This design was run with modified .lib files in place of the original ASAP7 PDK's. Gate delays, capacitances and power were changed (see the excerpt below), so these are not the results of the original ASAP7. The PDK's .lef, .gds and wire RC files are unchanged.

--- src/rtl/mem_arbiter.sv ---
// mem_arbiter: two-core instruction/data arbiter in front of a single RAM port.
// Data requests beat instruction requests; within a class a round-robin
// pointer picks the core. Data grants may hold the RAM for a 2-word block.
module mem_arbiter #(
    parameter int unsigned BURST_HOLD = 1
) (
    input  logic              CLK,
    input  logic              nRST,
    input  logic [1:0]        iREN,
    input  logic [1:0][31:0]  iaddr,
    input  logic [1:0]        dREN,
    input  logic [1:0]        dWEN,
    input  logic [1:0][31:0]  daddr,
    input  logic [1:0][31:0]  dstore,
    output logic [1:0]        iwait,
    output logic [1:0]        dwait,
    output logic [1:0][31:0]  iload,
    output logic [1:0][31:0]  dload,
    output logic              ramREN,
    output logic              ramWEN,
    output logic [31:0]       ramaddr,
    output logic [31:0]       ramstore,
    input  logic [31:0]       ramload,
    input  logic [1:0]        ramstate
);
    localparam logic [0:0] IDLE       = 1'b0;
    localparam logic [0:0] SERVE      = 1'b1;
    localparam logic [1:0] RAM_ACCESS = 2'd2;
    localparam logic       BURST_EN   = (BURST_HOLD != 0);

    logic [0:0] r_state;
    logic       r_gnt_core;
    logic       r_gnt_data;
    logic       r_rr_ptr;
    logic       r_hold;

    logic [1:0] w_dreq;
    logic       w_pick_d;
    logic       w_pick_i;
    logic       w_live;
    logic       w_serving;
    logic       w_done;
    logic       w_is_write;
    logic       w_burst_next;

    // Arbitration choice and status of the currently granted requester
    always_comb begin
        w_dreq       = dREN | dWEN;
        w_pick_d     = w_dreq[r_rr_ptr] ? r_rr_ptr : ~r_rr_ptr;
        w_pick_i     = iREN[r_rr_ptr]   ? r_rr_ptr : ~r_rr_ptr;
        w_live       = r_gnt_data ? w_dreq[r_gnt_core] : iREN[r_gnt_core];
        w_serving    = (r_state == SERVE) && w_live;
        w_done       = w_serving && (ramstate == RAM_ACCESS);
        w_is_write   = r_gnt_data && dWEN[r_gnt_core];
        w_burst_next = BURST_EN && r_gnt_data && !r_hold && !daddr[r_gnt_core][2];
    end

    // RAM strobes follow the granted requester; stall/load outputs per core
    always_comb begin
        ramREN   = 1'b0;
        ramWEN   = 1'b0;
        ramaddr  = '0;
        ramstore = '0;
        iwait    = '1;
        dwait    = '1;
        iload    = '0;
        dload    = '0;
        if (w_serving) begin
            ramWEN   = w_is_write;
            ramREN   = !w_is_write;
            ramaddr  = r_gnt_data ? daddr[r_gnt_core] : iaddr[r_gnt_core];
            ramstore = r_gnt_data ? dstore[r_gnt_core] : '0;
        end
        if (w_done) begin
            if (r_gnt_data) begin
                dwait[r_gnt_core] = 1'b0;
                if (!w_is_write) begin
                    dload[r_gnt_core] = ramload;
                end
            end else begin
                iwait[r_gnt_core] = 1'b0;
                iload[r_gnt_core] = ramload;
            end
        end
    end

    // Grant latching, burst hold and round-robin pointer update
    always_ff @(posedge CLK or negedge nRST) begin
        if (!nRST) begin
            r_state    <= IDLE;
            r_gnt_core <= 1'b0;
            r_gnt_data <= 1'b0;
            r_rr_ptr   <= 1'b0;
            r_hold     <= 1'b0;
        end else begin
            case (r_state)
                IDLE: begin
                    r_hold <= 1'b0;
                    if (|w_dreq) begin
                        r_gnt_data <= 1'b1;
                        r_gnt_core <= w_pick_d;
                        r_state    <= SERVE;
                    end else if (|iREN) begin
                        r_gnt_data <= 1'b0;
                        r_gnt_core <= w_pick_i;
                        r_state    <= SERVE;
                    end
                end
                SERVE: begin
                    if (!w_live) begin
                        // abandoned request: no completion, pointer untouched
                        r_state <= IDLE;
                        r_hold  <= 1'b0;
                    end else if (w_done) begin
                        if (w_burst_next) begin
                            r_hold <= 1'b1;
                        end else begin
                            r_state  <= IDLE;
                            r_hold   <= 1'b0;
                            r_rr_ptr <= ~r_gnt_core;
                        end
                    end
                end
                default: r_state <= IDLE;
            endcase
        end
    end
endmodule

--- config.mk ---
export PLATFORM = asap7
export DESIGN_NAME = mem_arbiter
export DESIGN_NICKNAME = d
export VERILOG_FILES = /design/src/rtl/mem_arbiter.sv
export SDC_FILE = /design/constraint.sdc
export NUM_CORES = 1
export LEC_CHECK = 0
export ABC_AREA = 0
export BUFFER_PORTS_ARGS = -buffer_cell BUFx2_ASAP7_75t_R
export CAP_MARGIN = 25
export CELL_PAD_IN_SITES_DETAIL_PLACEMENT = 1
export CELL_PAD_IN_SITES_GLOBAL_PLACEMENT = 1
export CORE_AREA = 1.2 1.2 12.7 18.6
export CORNER = TC
export CTS_CLUSTER_SIZE = 30
export DETAILED_ROUTE_END_ITERATION = 7
export DIE_AREA = 0 0 13.9 19.8
export PLACE_DENSITY_LB_ADDON = 0.1
export SETUP_SLACK_MARGIN = 40.0
export SYNTH_ARGS = -nofsm -noshare
export SYNTH_HDL_FRONTEND = slang
export SYNTH_SLANG_ARGS = --single-unit
export TC_NLDM_LIB_FILES = /design/modified/asap7sc7p5t_AO_RVT_TT_nldm_211120.lib /design/modified/asap7sc7p5t_INVBUF_RVT_TT_nldm_220122.lib /design/modified/asap7sc7p5t_OA_RVT_TT_nldm_211120.lib /design/modified/asap7sc7p5t_SIMPLE_RVT_TT_nldm_211120.lib /design/modified/asap7sc7p5t_SEQ_RVT_TT_nldm_220123.lib
--- constraint.sdc ---
# times in ps, capacitances in fF
create_clock -name CLK -period 450 [get_ports CLK]
set_input_delay 22.5 -clock CLK [delete_from_list [all_inputs] [get_ports CLK]]
set_output_delay 22.5 -clock CLK [all_outputs]
set_load 5 [all_outputs]
--- asap7_excerpts/config.mk ---
# From asap7/config.mk (excerpt)
# A value set with ?= is a default, which the design's own settings replace.
export DONT_USE_CELLS          = *x1p*_ASAP7* *xp*_ASAP7*
export DONT_USE_CELLS          += SDF* ICG*
export IO_PLACER_H             ?= M4
export IO_PLACER_V             ?= M5
export MIN_ROUTING_LAYER       ?= M2
export MIN_CLK_ROUTING_LAYER   ?= M4
export MAX_ROUTING_LAYER       ?= M7
--- asap7_excerpts/tech.lef ---
# From asap7/lef/asap7_tech_1x_201209.lef (excerpt)
LAYER M1
  TYPE ROUTING ;
  DIRECTION VERTICAL ;
  PITCH 0.036 ;
  WIDTH 0.018 ;
END M1
LAYER M2
  TYPE ROUTING ;
  DIRECTION HORIZONTAL ;
  WIDTH 0.018 ;
  PITCH 0.045 0.036 ;
END M2
LAYER M3
  TYPE ROUTING ;
  DIRECTION VERTICAL ;
  PITCH 0.036 ;
  WIDTH 0.018 ;
END M3
LAYER M4
  TYPE ROUTING ;
  DIRECTION HORIZONTAL ;
  PITCH 0.048 ;
  WIDTH 0.024 ;
END M4
LAYER M5
  TYPE ROUTING ;
  DIRECTION VERTICAL ;
  PITCH 0.048 ;
  WIDTH 0.024 ;
END M5
LAYER M6
  TYPE ROUTING ;
  DIRECTION HORIZONTAL ;
  PITCH 0.064 ;
  WIDTH 0.032 ;
END M6
LAYER M7
  TYPE ROUTING ;
  DIRECTION VERTICAL ;
  PITCH 0.064 ;
  WIDTH 0.032 ;
  TYPE ROUTING ;
  DIRECTION VERTICAL ;
END M7
# From asap7/lef/asap7sc7p5t_28_R_1x_220121a.lef (excerpt)
SITE asap7sc7p5t
  CLASS CORE ;
  SIZE 0.054 BY 0.270 ;
END asap7sc7p5t
--- asap7_excerpts/setRC.tcl ---
# From asap7/setRC.tcl (excerpt)
# kohm/um and fF/um, for estimates until the routed wires are extracted.
set_layer_rc -layer M2 -resistance 4.62311E-02 -capacitance 1.84542E-01
set_layer_rc -layer M3 -resistance 3.63251E-02 -capacitance 1.53955E-01
set_layer_rc -layer M4 -resistance 2.03083E-02 -capacitance 1.89434E-01
set_layer_rc -layer M5 -resistance 1.93005E-02 -capacitance 1.71593E-01
set_layer_rc -layer M6 -resistance 1.18619E-02 -capacitance 1.76146E-01
set_layer_rc -layer M7 -resistance 1.25311E-02 -capacitance 1.47030E-01
set_wire_rc -signal -resistance 3.23151E-02 -capacitance 1.73323E-01
set_wire_rc -clock -resistance 5.13971E-02 -capacitance 1.44549E-01
--- asap7_excerpts/modified/cells.lib ---
/* modified .lib: these are not the original PDK's values */
/* Excerpt of the modified library that the flow read. Cells: for some kinds of gate, the type with
   the most instances after synthesis of the first run. It also covers part of the worst setup path
   after synthesis of the first run. Delay tables are given for some arcs of that path, cut to the
   rows and columns near its slews and loads. Of an arc's conditions, only those that set its delay
   on the path are kept. The other tables are samples, cut to their first index points. Units and
   nominal conditions, the same in each file, are given once. Everything else is left out. */
/* /design/modified/asap7sc7p5t_AO_RVT_TT_nldm_211120.lib (modified) */
library (asap7sc7p5t_AO_RVT_TT_nldm_211120) {
  delay_model : table_lookup;
  capacitive_load_unit (1,ff);
  leakage_power_unit : "1pW";
  time_unit : "1ps";
  voltage_unit : "1V";
  input_threshold_pct_fall : 50;
  input_threshold_pct_rise : 50;
  nom_voltage : 0.7;
  output_threshold_pct_fall : 50;
  output_threshold_pct_rise : 50;
  slew_lower_threshold_pct_fall : 10;
  slew_lower_threshold_pct_rise : 10;
  slew_upper_threshold_pct_fall : 90;
  slew_upper_threshold_pct_rise : 90;
  lu_table_template (delay_template_7x7_x1) {
    variable_1 : input_net_transition;
    variable_2 : total_output_net_capacitance;
  }
  power_lut_template (power_template_7x7_x1) {
    variable_1 : input_transition_time;
    variable_2 : total_output_net_capacitance;
  }
  cell (AO21x1_ASAP7_75t_R) {
    area : 0.08748;
    leakage_power () {
      value : 71.5865;
    }
    pin (Y) {
      direction : output;
      function : "(A1 * A2) + (B)";
      timing () {
        related_pin : "A1";
        timing_sense : positive_unate;
        timing_type : combinational;
        cell_rise (delay_template_7x7_x1) {
          index_1 ("5, 10, 20");
          index_2 ("0.72, 1.44, 2.88");
          values ( \
            "13.2945, 15.9039, 20.6454", \
            "14.1779, 16.786, 21.5232", \
            "15.8006, 18.4114, 23.1582" \
          );
        }
      }
      internal_power () {
        related_pin : "B";
        when : "(!A1 * !A2)";
        rise_power (power_template_7x7_x1) {
          index_1 ("5, 10");
          index_2 ("0.72, 1.44, 2.88");
          values ( \
            "0.109158, 0.113536, 0.117121", \
            "0.104665, 0.108796, 0.112512" \
          );
        }
      }
    }
    pin (A1) {
      direction : input;
      capacitance : 0.472621;
    }
    pin (A2) {
      direction : input;
      capacitance : 0.484517;
    }
    pin (B) {
      direction : input;
      capacitance : 0.485126;
    }
  }
}
/* /design/modified/asap7sc7p5t_INVBUF_RVT_TT_nldm_220122.lib (modified) */
library (asap7sc7p5t_INVBUF_RVT_TT_nldm_211120) {
  lu_table_template (delay_template_7x7_x1) {
    variable_1 : input_net_transition;
    variable_2 : total_output_net_capacitance;
  }
  cell (BUFx2_ASAP7_75t_R) {
    area : 0.0729;
    leakage_power () {
      value : 148.704;
    }
    pin (Y) {
      direction : output;
      function : "A";
    }
    pin (A) {
      direction : input;
      capacitance : 0.491537;
    }
  }
  cell (BUFx3_ASAP7_75t_R) {
    area : 0.08748;
    pin (Y) {
      direction : output;
      function : "A";
      timing () {
        related_pin : "A";
        timing_sense : positive_unate;
        timing_type : combinational;
        cell_fall (delay_template_7x7_x1) {
          index_1 ("10, 20");
          index_2 ("2.88, 5.76");
          values ( \
            "13.1625, 15.5671", \
            "15.5113, 17.9026" \
          );
        }
      }
    }
    pin (A) {
      direction : input;
      capacitance : 0.579223;
    }
  }
  cell (BUFx6f_ASAP7_75t_R) {
    area : 0.1458;
    pin (Y) {
      direction : output;
      function : "A";
      timing () {
        related_pin : "A";
        timing_sense : positive_unate;
        timing_type : combinational;
        cell_fall (delay_template_7x7_x1) {
          index_1 ("10, 20");
          index_2 ("2.88, 5.76, 11.52");
          values ( \
            "11.3189, 12.7592, 15.1703", \
            "13.6067, 15.0265, 17.4379" \
          );
        }
      }
    }
    pin (A) {
      direction : input;
      capacitance : 1.10664;
    }
  }
  cell (INVx1_ASAP7_75t_R) {
    area : 0.04374;
    leakage_power () {
      value : 48.6009;
    }
    pin (Y) {
      direction : output;
      function : "!A";
      timing () {
        related_pin : "A";
        timing_sense : negative_unate;
        timing_type : combinational;
        cell_rise (delay_template_7x7_x1) {
          index_1 ("5, 10, 20");
          index_2 ("0.72, 1.44, 2.88");
          values ( \
            "5.94015, 8.46348, 13.3949", \
            "7.48145, 9.98967, 14.8891", \
            "9.97015, 13.131, 18.2016" \
          );
        }
      }
    }
    pin (A) {
      direction : input;
      capacitance : 0.694319;
    }
  }
}
/* /design/modified/asap7sc7p5t_OA_RVT_TT_nldm_211120.lib (modified) */
library (asap7sc7p5t_OA_RVT_TT_nldm_211120) {
  lu_table_template (delay_template_7x7_x1) {
    variable_1 : input_net_transition;
    variable_2 : total_output_net_capacitance;
  }
  power_lut_template (power_template_7x7_x1) {
    variable_1 : input_transition_time;
    variable_2 : total_output_net_capacitance;
  }
  cell (OA211x2_ASAP7_75t_R) {
    area : 0.11664;
    leakage_power () {
      value : 128.341;
    }
    pin (Y) {
      direction : output;
      function : "(A1 * B * C) + (A2 * B * C)";
      timing () {
        related_pin : "C";
        timing_sense : positive_unate;
        timing_type : combinational;
        when : "(A1 * A2 * B)";
        cell_fall (delay_template_7x7_x1) {
          index_1 ("5, 10");
          index_2 ("1.44, 2.88, 5.76");
          values ( \
            "37.3759, 41.4713, 47.9909", \
            "39.0344, 43.1537, 49.6582" \
          );
        }
      }
      internal_power () {
        related_pin : "C";
        when : "(!A1 * A2 * B)";
        rise_power (power_template_7x7_x1) {
          index_1 ("5, 10");
          index_2 ("1.44, 2.88, 5.76");
          values ( \
            "0.195223, 0.201635, 0.209828", \
            "0.193178, 0.199735, 0.208491" \
          );
        }
      }
    }
    pin (A1) {
      direction : input;
      capacitance : 0.463687;
    }
    pin (A2) {
      direction : input;
      capacitance : 0.491063;
    }
    pin (B) {
      direction : input;
      capacitance : 0.374121;
    }
    pin (C) {
      direction : input;
      capacitance : 0.384231;
    }
  }
  cell (OA31x2_ASAP7_75t_R) {
    area : 0.2187;
    pin (Y) {
      direction : output;
      function : "(A1 * B1) + (A2 * B1) + (A3 * B1)";
      timing () {
        related_pin : "B1";
        timing_sense : positive_unate;
        timing_type : combinational;
        when : "(A1 * !A2 * !A3)";
        cell_fall (delay_template_7x7_x1) {
          index_1 ("10, 20, 40");
          index_2 ("1.44, 2.88, 5.76");
          values ( \
            "28.4297, 32.6106, 39.1039", \
            "32.2538, 36.4202, 42.9176", \
            "39.7173, 43.8866, 50.3745" \
          );
        }
      }
    }
    pin (A1) {
      direction : input;
      capacitance : 0.837668;
    }
    pin (A2) {
      direction : input;
      capacitance : 0.842001;
    }
    pin (A3) {
      direction : input;
      capacitance : 1.01046;
    }
    pin (B1) {
      direction : input;
      capacitance : 0.47671;
    }
  }
}
/* /design/modified/asap7sc7p5t_SIMPLE_RVT_TT_nldm_211120.lib (modified) */
library (asap7sc7p5t_SIMPLE_RVT_TT_nldm_211120) {
  lu_table_template (delay_template_7x7_x1) {
    variable_1 : input_net_transition;
    variable_2 : total_output_net_capacitance;
  }
  power_lut_template (power_template_7x7_x1) {
    variable_1 : input_transition_time;
    variable_2 : total_output_net_capacitance;
  }
  cell (AND2x2_ASAP7_75t_R) {
    area : 0.08748;
    leakage_power () {
      value : 122.825;
    }
    pin (Y) {
      direction : output;
      function : "(A * B)";
      internal_power () {
        related_pin : "B";
        rise_power (power_template_7x7_x1) {
          index_1 ("5, 10, 20");
          index_2 ("1.44, 2.88, 5.76");
          values ( \
            "0.185603, 0.194005, 0.202609", \
            "0.182018, 0.190328, 0.199129", \
            "0.17556, 0.180383, 0.188059" \
          );
        }
      }
    }
    pin (A) {
      direction : input;
      capacitance : 0.541325;
    }
    pin (B) {
      direction : input;
      capacitance : 0.589481;
    }
  }
  cell (AND3x2_ASAP7_75t_R) {
    area : 0.10206;
    pin (Y) {
      direction : output;
      function : "(A * B * C)";
      timing () {
        related_pin : "B";
        timing_sense : positive_unate;
        timing_type : combinational;
        cell_fall (delay_template_7x7_x1) {
          index_1 ("10, 20");
          index_2 ("2.88, 5.76");
          values ( \
            "16.2564, 20.0933", \
            "19.0073, 22.8525" \
          );
        }
      }
    }
    pin (A) {
      direction : input;
      capacitance : 0.661313;
    }
    pin (B) {
      direction : input;
      capacitance : 0.616902;
    }
    pin (C) {
      direction : input;
      capacitance : 0.654208;
    }
  }
  cell (NAND2x1_ASAP7_75t_R) {
    area : 0.08748;
    leakage_power () {
      value : 44.7054;
    }
    pin (Y) {
      direction : output;
      function : "(!A) + (!B)";
      timing () {
        related_pin : "A";
        timing_sense : negative_unate;
        timing_type : combinational;
        cell_rise (delay_template_7x7_x1) {
          index_1 ("5, 10, 20");
          index_2 ("0.72, 1.44");
          values ( \
            "9.75447, 12.5408", \
            "11.3669, 14.2448", \
            "14.8057, 17.6292" \
          );
        }
      }
    }
    pin (A) {
      direction : input;
      capacitance : 0.802048;
    }
    pin (B) {
      direction : input;
      capacitance : 0.802168;
    }
  }
  cell (NOR2x1_ASAP7_75t_R) {
    area : 0.08748;
    leakage_power () {
      value : 54.1614;
    }
    pin (Y) {
      direction : output;
      function : "(!A * !B)";
      timing () {
        related_pin : "A";
        timing_sense : negative_unate;
        timing_type : combinational;
        cell_rise (delay_template_7x7_x1) {
          index_1 ("5, 10");
          index_2 ("0.72, 1.44, 2.88");
          values ( \
            "6.2674, 8.16202, 11.8945", \
            "7.28277, 9.19235, 12.9442" \
          );
        }
      }
    }
    pin (A) {
      direction : input;
      capacitance : 0.831129;
    }
    pin (B) {
      direction : input;
      capacitance : 0.844259;
    }
  }
  cell (OR2x2_ASAP7_75t_R) {
    area : 0.08748;
    leakage_power () {
      value : 84.1042;
    }
    pin (Y) {
      direction : output;
      function : "(A) + (B)";
    }
    pin (A) {
      direction : input;
      capacitance : 0.506717;
    }
    pin (B) {
      direction : input;
      capacitance : 0.520764;
    }
  }
  cell (OR4x1_ASAP7_75t_R) {
    area : 0.10206;
    pin (Y) {
      direction : output;
      function : "(A) + (B) + (C) + (D)";
      timing () {
        related_pin : "B";
        timing_sense : positive_unate;
        timing_type : combinational;
        cell_fall (delay_template_7x7_x1) {
          index_1 ("20, 40");
          index_2 ("0.72, 1.44");
          values ( \
            "36.7856, 40.7721", \
            "41.3334, 45.3065" \
          );
        }
      }
    }
    pin (A) {
      direction : input;
      capacitance : 0.596175;
    }
    pin (B) {
      direction : input;
      capacitance : 0.551855;
    }
    pin (C) {
      direction : input;
      capacitance : 0.547777;
    }
    pin (D) {
      direction : input;
      capacitance : 0.567232;
    }
  }
  cell (TIEHIx1_ASAP7_75t_R) {
    area : 0.04374;
    leakage_power () {
      value : 0.78915;
    }
    pin (H) {
      direction : output;
      function : "1";
    }
  }
}
/* /design/modified/asap7sc7p5t_SEQ_RVT_TT_nldm_220123.lib (modified) */
library (asap7sc7p5t_SEQ_RVT_TT_nldm_220123) {
  lu_table_template (delay_template_7x7) {
    variable_1 : input_net_transition;
    variable_2 : total_output_net_capacitance;
  }
  cell (DFFASRHQNx1_ASAP7_75t_R) {
    area : 0.37908;
    leakage_power () {
      value : 167.362;
    }
    pin (QN) {
      direction : output;
      function : "IQN";
      timing () {
        related_pin : "CLK";
        timing_sense : non_unate;
        timing_type : rising_edge;
        cell_fall (delay_template_7x7) {
          index_1 ("5, 10, 20");
          index_2 ("2.88, 5.76, 11.52");
          values ( \
            "48.3956, 58.0646, 73.6272", \
            "49.6407, 59.3096, 74.8757", \
            "52.0605, 61.7311, 77.2985" \
          );
        }
      }
    }
    pin (CLK) {
      direction : input;
      capacitance : 0.407351;
    }
    pin (D) {
      direction : input;
      capacitance : 0.494278;
    }
    pin (RESETN) {
      direction : input;
      capacitance : 0.651015;
    }
    pin (SETN) {
      direction : input;
      capacitance : 0.949916;
    }
    ff (IQN,IQNN) {
      clear : "!SETN";
      clocked_on : "CLK";
      next_state : "!D";
      preset : "!RESETN";
    }
  }
}
# results with the modified .lib
# Word-level counts from Yosys, hierarchy flattened
# Cells that the tools add are included.
[totals]
reg_bits = 5
wordCells = 82
in_bits = 234
out_inout_bits = 198
[op_classes]
n_eq_ne = 2
order_cmp = 3
bitwise_logic = 7
mux = 51
n_reduce_logical = 14
[op_table]
columns = ["operator", "count"]
rows = [
  ["two-way mux 32 bit", 11],
  ["two-way mux 64 bit", 5],
  ["bitwise AND 64 bit", 1],
  ["demux 32 bit (select 1 bit)", 1],
  ["two-way mux 1 bit", 27],
  ["two-way mux 2 bit", 4],
  ["logical AND 1 bit", 6],
  ["less-than comparator 1 x 2 -> 1 bit, second input constant", 2],
  ["inverter 1 bit", 4],
  ["case mux 1 bit (2 select lines)", 2],
  ["AND reduction 4 bit", 1],
  ["OR reduction 2 bit", 2],
  ["logical NOT 1 bit", 3],
  ["inequality test 3 x 2 -> 1 bit, second input constant", 1],
  ["equality test 2 bit, second input constant", 1],
  ["inverter 2 bit", 1],
  ["bitwise OR 2 bit", 1],
  ["AND reduction 2 bit", 1],
  ["nonzero test 2 bit", 1],
  ["demux 1 bit (select 1 bit)", 1],
  ["greater-or-equal comparator 1 bit, second input constant", 1],
]

# Longest topological paths before layout
# Gate-level depths: netlist of the first run.
[depth]
depth_word = 9
ltp_mapped = 7
ltp_nobuf = 5

# Worst setup path after synthesis of the first run
# OpenSTA, ideal clock, no wires.
[synth_timing]
kind = "register to output"
start = "register r_gnt_core"
end = "output port ramaddr[10]"
path_stages_with_launch = 7
t_required_ps = 427.5
arrival_ps = 202.0
n_path_buf = 2
path_slack_ps = 225.5
path_cell_list = "DFFASRHQNx1 > OR4x1 > OA31x2 > AND3x2 > BUFx6f > OA211x2 > BUFx3"
[synth_via]
elab_chain_len = 5
word_cells_on_any_way = 12
classes_between = "mux: 11; reduce/logical: 1"
[synth_lines]
columns = ["item", "line_no", "rtl"]
rows = [
  ["start, declared", "32", "logic r_gnt_core;"],
  ["start signal, assigned", "101", "r_gnt_core <= w_pick_d;"],
  ["start signal, assigned", "105", "r_gnt_core <= w_pick_i;"],
  ["two-way mux 1 bit (not written as such) (2 in series)", "51", "w_live = r_gnt_data ? w_dreq[r_gnt_core] : iREN[r_gnt_core];"],
  ["two-way mux 1 bit", "51", ""],
  ["logical AND 1 bit", "52", "w_serving = (r_state == SERVE) && w_live;"],
  ["two-way mux 32 bit (*)", "68", "if (w_serving) begin"],
  ["end, declared", "21", "output logic [31:0] ramaddr,"],
]
# Mark *: on every way between the ends. The rest lies on a longest branch, timed or not. The select of a mux whose other input is x is not followed.

# Worst setup path after layout of the first run
[layout_timing]
start = "register r_gnt_core"
end = "output port ramaddr[21]"
# Same word-level chain as after synthesis.

# The excerpt's cells in the synthesized netlist of the first run
[synth_cells_by_type]
columns = ["lib_cell", "count", "total_area_um2"]
rows = [
  ["AND2x2", 144, 12.597],
  ["AO21x1", 67, 5.861],
  ["BUFx2", 42, 3.062],
  ["BUFx3", 38, 3.324],
  ["OR2x2", 34, 2.974],
  ["OA211x2", 33, 3.849],
  ["BUFx6f", 6, 0.875],
  ["NAND2x1", 6, 0.525],
  ["INVx1", 6, 0.262],
  ["DFFASRHQNx1", 5, 1.895],
  ["NOR2x1", 4, 0.350],
  ["AND3x2", 3, 0.306],
  ["OR4x1", 3, 0.306],
  ["OA31x2", 1, 0.219],
  ["TIEHIx1", 1, 0.044],
  ["other types (14)", 138, 15.863],
  ["all cells", 531, 52.313],
]

# Slew, load and delay along the worst setup path after synthesis of the first run
# OpenSTA, ideal clock, no wires.
[synth_path_start]
kind = "register to output"
launch_clk_at_ps = 0.0
[synth_arcs]
columns = ["lib_cell", "arc", "edge_in_out", "input_transition_ps", "load_cap_fF", "cell_delay_ps"]
rows = [
  ["DFFASRHQNx1", "CLK->QN", "rise->fall", 0.0, 3.40, 48.9],
  ["OR4x1", "B->Y", "fall->fall", 29.8, 0.47, 37.6],
  ["OA31x2", "B1->Y", "fall->fall", 12.1, 2.19, 31.4],
  ["AND3x2", "B->Y", "fall->fall", 16.1, 4.43, 20.0],
  ["BUFx6f", "A->Y", "fall->fall", 14.0, 4.65, 13.1],
  ["OA211x2", "C->Y", "fall->fall", 6.4, 0.58, 35.4],
  ["BUFx3", "A->Y", "fall->fall", 12.8, 5.00, 15.6],
]
[synth_capture]
arrival_ps = 202.0
t_required_ps = 427.5
path_slack_ps = 225.5

# results with the modified .lib
==> impl_metrics.env, run 1 <==
export IMPL_period_minus_slack_ps=389
export IMPL_worstPathRequired_ps=428
export IMPL_synth_cell_area_um2=52.3
export IMPL_cp_end_kind="output pin"
export IMPL_cts_path_max_buffers=2
export IMPL_gp_congestion=0.575
export IMPL_cp_max_fo=67
export IMPL_arrival_ps=367
export IMPL_internal_power_uw=482
export IMPL_m4WireLength_um=353
export IMPL_syn_avg_cell_area_um2=0.0985
export IMPL_initial_utilization_pct=26.9
export IMPL_max_cap_viol_count=0
export IMPL_final_cell_mix="BUFx2 (433), AND2x2 (144), AO21x1 (67)"
export IMPL_drt_vias_per_instance=6.38
export IMPL_clockPowerShare_pct=2.9
export IMPL_syn2layout_area_growth_pct=55.0
export IMPL_crit_type="register to output pin"
export IMPL_rsz0062_at_grt="false"
export IMPL_m2_length_um=798
export IMPL_path_clk_slew_ps=8
export IMPL_clock_root_buffer="BUFx4"
export IMPL_row_count=63
export IMPL_cts_tree="done"
export IMPL_grt_overflow=0
export IMPL_synth_seq_cells=5
export IMPL_clock_latency_ps=28
export IMPL_synth_top_cell_by_area="AND2x2"
export IMPL_synth_cells=531
export IMPL_tns_ps=0
export IMPL_io_buffer_count=431
export IMPL_core_um2=195
export IMPL_grt_max_degree=68
export IMPL_dpl_hpwl_um=2190
export IMPL_wl_m3_um=1110
export IMPL_status="completed"
export IMPL_gr_usage_all_layers_pct=10.8
export IMPL_cts_buffers=3
export IMPL_nets=1124
export IMPL_placed_cell_area_um2=80.4
export IMPL_io_pins=432
export IMPL_fp_dieW_um=13.9
export IMPL_power_frac_comb_pct=93.3
export IMPL_setup_violations=0
export IMPL_drive_gt1_share_pct=77.6
export IMPL_drc=0
export IMPL_p_switching_uw=530
export IMPL_fill_cells=1532
export IMPL_cp_start_kind="register"
export IMPL_max_vdd_ir_drop_uv=3300
export IMPL_swShare_pct=52.4
export IMPL_die_area_um2=275
export IMPL_drt_iter0_markers=92
export IMPL_mostFrequentLayoutCell="BUFx2"
export IMPL_fin_skew_ps=0.577
export IMPL_fin_crit_sh_pct=86.5
export IMPL_synth_area_leaders="AND2x2 (24%), AO21x1 (11%), AO22x1 (8.0%), OA211x2 (7.4%), AND4x1 (6.8%)"
export IMPL_relSlewSlack_pct=50.4
export IMPL_clock_sinks=5
export IMPL_slew_violations=0
export IMPL_first_pass_iters=4
export IMPL_yosysWarnings=1
export IMPL_htree_levels=1
export IMPL_p_seq_share_pct=3.8
export IMPL_fin_area_um2=81.1
export IMPL_yosysSeqAreaShare_pct=3.62
export IMPL_hold_path_class="input pin to asynchronous set/reset pin"
export IMPL_antenna_cells=0
export IMPL_cts_setup_buffers=0
export IMPL_worst_pin_slew_ps=159
export IMPL_max_freq_mhz=2570
export IMPL_synth_top_area_share_pct=24.1
export IMPL_antenna_left=0
export IMPL_p_per_area_nw_per_um2=12500
export IMPL_die_h_um=19.8
export IMPL_grt_pass1_wl_um=3730
export IMPL_routed_wl_um=2570
export IMPL_wire_per_inst_um=2.53
export IMPL_synth_lib_cells_used_distinct=29
export IMPL_vias=6476
export IMPL_grt_pass1_vias=6510
export IMPL_final_hold_violation_count=0
export IMPL_leakagePower_nw=78.1
registers in the layout (all words and copies together), names as in the netlist:
register	cells
r_gnt_core	1
r_gnt_data	1
r_hold	1
r_rr_ptr	1
r_state	1
critical path: stages, from the launching register on:
cell and delay, ps:
DFFASRHQNx1 48, BUFx3 30, OR4x1 47, OA31x2 33, AND3x2 60, OA211x2 75, BUFx2 19
metrics by stage:
step	power (mW)	utilization (%)	setup slack [ps]	std cells	hold slack (ps)
6_report	1.01	41.6	60.6	1015	8.13
5_1_grt	1.06	41.6	42.7	1015	8.35
4_1_cts	1.02	41.6	69.5	1015	7.51
3_5_place_dp	0.993	41.3	101	1009	18.9
3_3_place_gp	0.986	41.3	108	1009	19.0
2_1_floorplan	0.909	-	225	535	7.26
cell families after synthesis:
family / synth area share, %
other cells: 0.0836
buf+inv: 15.7
compound gates: 28.5
simple gates: 52.1
flops: 3.62
per-layer routing:
metal  vias to the layer above  global-route usage, %
M3                         601                   20.8
M5                           2                   6.55
M1                        2528                      -
M6                           0                      0
M7                           -                      0
M2                        3099                   19.6
M4                         246                   6.22
Yosys cell counts:
cell type	instances
INVx2	2
AND3x2	3
INVx1	6
BUFx3	38
NAND3x1	1
TIEHIx1	1
OR2x2	34
OA21x2	4
AND3x1	32
OR4x1	3
NOR3x1	2
OA22x2	1
OA211x2	33
AO21x1	67
AND4x1	35
AND2x4	20
AND4x2	1
AO22x1	32
AND2x2	144
BUFx2	42
NAND2x1	6
BUFx6f	6
NOR2x1	4
DFFASRHQNx1	5
AO211x2	1
BUFx4f	5
OR3x1	1
AND3x4	1
OA31x2	1
final cells by class:
class,instances,area [um2],area share (%)
timing repair buffer,441,32.3,39.8
tie,5,0.219,0.270
inverter,8,0.379,0.467
clock buffer,4,0.510,0.629
sequential,5,1.90,2.34
tap,126,3.67,4.53
multi-input combinational,426,42.2,52.0
power groups by stage:
| stage | registers (mW) | logic [mW] | clock network (mW) |
|---|---|---|---|
| 4_1_cts | 0.0386 | 0.956 | 0.0294 |
| 6_report | 0.0385 | 0.944 | 0.0294 |
| 3_3_place_gp | 0.0387 | 0.948 | 0 |
| 5_1_grt | 0.0392 | 0.988 | 0.0302 |
| 3_5_place_dp | 0.0388 | 0.954 | 0 |
| 2_1_floorplan | 0.0353 | 0.873 | 0 |
final timing paths:
kind / start / to / slack [ps] / cells after the start
setup reg to reg: r_gnt_core / r_hold / 138 / 5
hold / removal: nRST / r_state / 8 / 3
setup / recovery: r_gnt_core / ramaddr[21] / 61 / 6
hold reg to reg: r_state / r_gnt_data / 55 / 1
max in group asynchronous: nRST / r_rr_ptr / 432 / 3
min in group CLK: dREN[0] / r_gnt_data / 35 / 3
repair_timing:
| item | in CTS | in global routing |
|---|---|---|
| gates resized for setup | 0 | 0 |
| hold buffers | 2 | 0 |
| endpoints found under the setup margin | 0 | 6 |
| hold endpoints to repair | 5 | 0 |
Note: power is estimated with default switching activity, not from simulation.
==> run 2: changes to the inputs <==
==> constraint.sdc (replaced) <==
# times in ps, capacitances in fF
create_clock -name CLK -period 480 [get_ports CLK]
set_input_delay 24 -clock CLK [delete_from_list [all_inputs] [get_ports CLK]]
set_output_delay 24 -clock CLK [all_outputs]
set_load 5 [all_outputs]
# results with the modified .lib
==> impl_metrics.env, run 2 (synthesis gave the netlist of run 1 again) <==
export IMPL_power_frac_comb_pct=93.9
export IMPL_cp_max_fo=103
export IMPL_cp_start_kind="register"
export IMPL_io_buffer_count=431
export IMPL_drc=0
export IMPL_m4WireLength_um=353
export IMPL_setup_violations=0
export IMPL_io_pins=432
export IMPL_cts_resized_gates=0
export IMPL_period_minus_slack_ps=440
export IMPL_htree_levels=1
export IMPL_m2_length_um=817
export IMPL_routed_wl_um=2600
export IMPL_arrival_ps=416
export IMPL_max_cap_viol_count=0
export IMPL_path_clk_slew_ps=7
export IMPL_final_cell_mix="BUFx2 (433), AND2x2 (144), AO21x1 (67)"
export IMPL_fp_dieW_um=13.9
export IMPL_fin_crit_sh_pct=91.6
export IMPL_cts_path_max_buffers=2
export IMPL_nets=1122
export IMPL_syn2layout_area_growth_pct=54.7
export IMPL_die_h_um=19.8
export IMPL_antenna_cells=0
export IMPL_cts_setup_buffers=0
export IMPL_initial_utilization_pct=26.9
export IMPL_leakagePower_nw=77.9
export IMPL_worstPathRequired_ps=456
export IMPL_first_pass_iters=3
export IMPL_drt_iter0_markers=84
export IMPL_r2r_cells=5
export IMPL_drive_gt1_share_pct=77.6
export IMPL_relSlewSlack_pct=7.35
export IMPL_grt_pass1_vias=6538
export IMPL_core_um2=195
export IMPL_internal_power_uw=449
export IMPL_tns_ps=0
export IMPL_regArea_um2=1.90
export IMPL_row_count=63
export IMPL_gp_congestion=0.574
export IMPL_crit_chain="BUFx6f -> OR4x1 -> OA31x2 -> AND3x2 -> OA211x2 -> BUFx2"
export IMPL_p_seq_share_pct=4.1
export IMPL_grt_max_degree=104
export IMPL_die_area_um2=275
export IMPL_rsz0062_at_grt="false"
export IMPL_wire_per_inst_um=2.57
export IMPL_final_hold_violation_count=0
export IMPL_clock_sinks=5
export IMPL_grt_pass1_wl_um=3760
export IMPL_gr_usage_all_layers_pct=10.8
export IMPL_multi_input_area_um2=42.2
export IMPL_worst_pin_slew_ps=296
export IMPL_placed_cell_area_um2=80.5
export IMPL_clock_latency_ps=28
export IMPL_status="completed"
export IMPL_slowest_stage="OA211x2"
export IMPL_cts_buffers=3
export IMPL_fin_skew_ps=0.613
export IMPL_max_vdd_ir_drop_uv=3270
export IMPL_fin_area_um2=80.9
export IMPL_slew_violations=0
export IMPL_crit_type="register to output pin"
export IMPL_hold_path_class="input pin to asynchronous set/reset pin"
export IMPL_max_freq_mhz=2270
export IMPL_antenna_left=0
export IMPL_mostFrequentLayoutCell="BUFx2"
export IMPL_critPathMaxStageDelay_ps=75
export IMPL_drt_vias_per_instance=6.50
export IMPL_vias=6581
export IMPL_fill_cells=1530
export IMPL_cp_end_kind="output pin"
export IMPL_dpl_hpwl_um=2180
export IMPL_wl_m3_um=1110
export IMPL_p_switching_uw=497
export IMPL_clock_root_buffer="BUFx4"
export IMPL_swShare_pct=52.6
export IMPL_grt_overflow=0
export IMPL_cts_tree="done"
export IMPL_clockPowerShare_pct=2.1
export IMPL_p_per_area_nw_per_um2=11700
## run 2: metrics by stage
step | worst slack [ps] | cells | power (mW) | util [%] | hold WS, ps
3_5_place_dp | 125 | 1008 | 0.933 | 41.3 | 20.2
2_1_floorplan | 254 | 535 | 0.852 | - | 8.76
4_1_cts | 93.4 | 1013 | 0.954 | 41.6 | 0.127
3_3_place_gp | 130 | 1008 | 0.927 | 41.3 | 20.2
6_report | 40.4 | 1013 | 0.946 | 41.6 | 0.914
5_1_grt | 79.4 | 1013 | 0.986 | 41.6 | 0.342
## run 2: power groups by stage
stage,sequential [mW],clock [mW],combinational (mW)
after floorplan,0.0331,0,0.819
after global placement,0.0389,0,0.888
after detailed placement,0.0390,0,0.894
after CTS,0.0391,0.0197,0.895
after global routing,0.0397,0.0203,0.926
final,0.0386,0.0194,0.888
## run 2: worst max-delay path, delay by kind of cell, from the launching register on
| family | cells | cell delay, ps |
|---|---|---|
| simple gates | 2 | 120 |
| compound gates | 2 | 109 |
| flops | 1 | 48 |
| buf+inv | 2 | 38 |
## run 2: cell type report
class	count	share of cell area (%)
tie cells	5	0.270
flip-flops and latches	5	2.34
clock buffers	4	0.468
repair buffers	439	39.8
well taps	126	4.54
multi-input cells	426	52.1
inverters	8	0.468
## run 2: path summary, 6_finish.rpt
kind / startpoint / to / slack (ps)
max in group asynchronous: nRST / r_state / 470
hold / removal: nRST / r_gnt_core / 0.9
hold reg to reg: r_state / r_gnt_data / 56
setup / recovery: r_gnt_core / ramaddr[31] / 40
setup reg to reg: r_gnt_core / r_hold / 117
min in group CLK: dREN[0] / r_gnt_data / 38
## run 2: per-layer routing
| metal | global-route usage [%] | up-vias | share of wire (%) |
|---|---|---|---|
| M7 | 0 | - | 0 |
| M6 | 0 | 0 | 0 |
| M5 | 6.75 | 0 | 12 |
| M4 | 6.45 | 252 | 14 |
| M3 | 20.8 | 611 | 43 |
| M2 | 19.6 | 3194 | 31 |
| M1 | - | 2524 | - |
## run 2: timing repair
action / in CTS / in global routing
hold endpoints to repair: 5 / 0
hold buffers: 1 / 0
endpoints found under the setup margin: 0 / 0
==> run 3: changes to the inputs <==
--- a/config.mk
+++ b/config.mk
@@ -10,11 +10,11 @@
 export CAP_MARGIN = 25
 export CELL_PAD_IN_SITES_DETAIL_PLACEMENT = 1
 export CELL_PAD_IN_SITES_GLOBAL_PLACEMENT = 1
-export CORE_AREA = 1.2 1.2 12.7 18.6
+export CORE_AREA = 1.5 1.5 13 18.9
 export CORNER = TC
 export CTS_CLUSTER_SIZE = 30
 export DETAILED_ROUTE_END_ITERATION = 7
-export DIE_AREA = 0 0 13.9 19.8
+export DIE_AREA = 0 0 14.5 20.4
 export PLACE_DENSITY_LB_ADDON = 0.1
 export SETUP_SLACK_MARGIN = 40.0
 export SYNTH_ARGS = -nofsm -noshare
# results with the modified .lib
==> impl_metrics.env, run 3 (synthesis gave the netlist of run 1 again) <==
export IMPL_cts_hold_buf=3
export IMPL_arrival_ps=364
export IMPL_core_um2=198
export IMPL_dp_cells=1009
export IMPL_clock_sinks=5
export IMPL_p_switching_uw=498
export IMPL_cp_start_kind="register"
export IMPL_power_frac_comb_pct=93.3
export IMPL_wire_per_inst_um=2.57
export IMPL_die_h_um=20.4
export IMPL_path_clk_slew_ps=8
export IMPL_drc=0
export IMPL_syn2layout_area_growth_pct=55.0
export IMPL_mostFrequentLayoutCell="BUFx2"
export IMPL_fp_dieW_um=14.5
export IMPL_htree_levels=1
export IMPL_io_buffer_count=431
export IMPL_clock_latency_ps=29
export IMPL_grt_pass1_vias=6433
export IMPL_rsz0062_at_grt="false"
export IMPL_max_freq_mhz=2580
export IMPL_cts_path_max_buffers=2
export IMPL_cts_setup_buffers=0
export IMPL_row_count=64
export IMPL_grt_pass1_wl_um=3750
export IMPL_first_pass_iters=3
export IMPL_clock_root_buffer="BUFx4"
export IMPL_gr_usage_all_layers_pct=10.0
export IMPL_holdWs_ps=7.45
export IMPL_period_minus_slack_ps=388
export IMPL_cp_max_fo=103
export IMPL_hold_path_class="input pin to asynchronous set/reset pin"
export IMPL_fin_skew_ps=0.690
export IMPL_cts_resized_gates=0
export IMPL_fin_cells=1016
export IMPL_tns_ps=0
export IMPL_p_seq_share_pct=3.8
export IMPL_grt_overflow=0
export IMPL_fill_cells=1548
export IMPL_swShare_pct=52.4
export IMPL_initial_utilization_pct=26.4
export IMPL_worst_pin_slew_ps=173
export IMPL_dpl_hpwl_um=2220
export IMPL_cts_tree="done"
export IMPL_antenna_left=0
export IMPL_grt_max_degree=104
export IMPL_p_per_area_nw_per_um2=11700
export IMPL_clockPowerShare_pct=2.9
export IMPL_drt_vias_per_instance=6.37
export IMPL_antenna_cells=0
export IMPL_slew_violations=0
export IMPL_max_vdd_ir_drop_uv=2460
export IMPL_vias=6474
export IMPL_fin_crit_sh_pct=80.8
export IMPL_crit_type="register to output pin"
export IMPL_leakagePower_nw=78.0
export IMPL_worstPathRequired_ps=456
export IMPL_max_cap_viol_count=0
export IMPL_io_pins=432
export IMPL_status="completed"
export IMPL_internal_power_uw=452
export IMPL_nets=1123
export IMPL_die_area_um2=296
export IMPL_setup_violations=0
export IMPL_routed_wl_um=2610
export IMPL_gp_congestion=0.569
export IMPL_cp_end_kind="output pin"
export IMPL_cts_buffers=3
export IMPL_final_hold_violation_count=0
export IMPL_drive_gt1_share_pct=77.6
export IMPL_relSlewSlack_pct=46.0
export IMPL_drt_iter0_markers=138
export IMPL_final_cell_mix="BUFx2 (434), AND2x2 (144), AO21x1 (67)"
-- run 3: cell count changes in the layout (fill, tap and decap cells not counted), sizes merged --
cell	before	now
BUF	443	444
-- run 3: worst max-delay path, stage by stage (launching register included) --
cell	delay (ps)
DFFASRHQNx1	46
BUFx6f	27
OR4x1	29
OA31x2	33
AND4x2	73
AND3x4	49
AND2x2	27
BUFx2	17
-- run 3: power by group through the flow --
| stage | Clock, mW | Sequential, mW | Combinational, mW |
|---|---|---|---|
| after floorplan | 0 | 0.0331 | 0.819 |
| after global placement | 0 | 0.0358 | 0.889 |
| after detailed placement | 0 | 0.0359 | 0.897 |
| after CTS | 0.0278 | 0.0357 | 0.898 |
| after global routing | 0.0288 | 0.0362 | 0.926 |
| final | 0.0277 | 0.0358 | 0.886 |
-- run 3: path summary, 6_finish.rpt --
kind,endpoint,start,depth (start not counted),slack (ps)
hold / removal,r_rr_ptr,nRST,3,7
setup reg to reg,r_hold,r_gnt_core,5,182
hold reg to reg,r_gnt_data,r_state,1,54
max in group asynchronous,r_gnt_data,nRST,4,450
setup / recovery,iload[37],r_gnt_core,7,92
min in group CLK,r_gnt_data,dREN[0],3,35
-- run 3: per-stage QoR --
step | instance area (um2) | worst slack (ps) | power (mW) | util (%)
after floorplan | 52.5 | 254 | 0.852 | -
after global placement | 80.4 | 128 | 0.925 | 40.6
after detailed placement | 80.4 | 119 | 0.933 | 40.6
after CTS | 81.1 | 86.4 | 0.962 | 41.0
after global routing | 81.1 | 79.0 | 0.991 | 41.0
final | 81.1 | 92.0 | 0.950 | 41.0
-- run 3: area by class of cell --
class                           instances  area (um2)  share of cell area (%)
Multi-Input combinational cell        426        42.2                    52.0
Timing Repair Buffer                  440        32.2                    39.7
Tap cell                              128        3.73                    4.60
Sequential cell                         5        1.90                    2.34
Clock buffer                            4       0.510                   0.629
Inverter                                8       0.379                   0.467
Tie cell                                5       0.219                   0.270
-- run 3: per-layer routing --
layer	routed length, um	vias up	global-route usage (%)
M6	0	0	0
M1	-	2526	-
M3	1070	594	18.7
M7	0	-	0
M4	407	228	7.21
M2	821	3126	17.8
M5	317	0	5.92
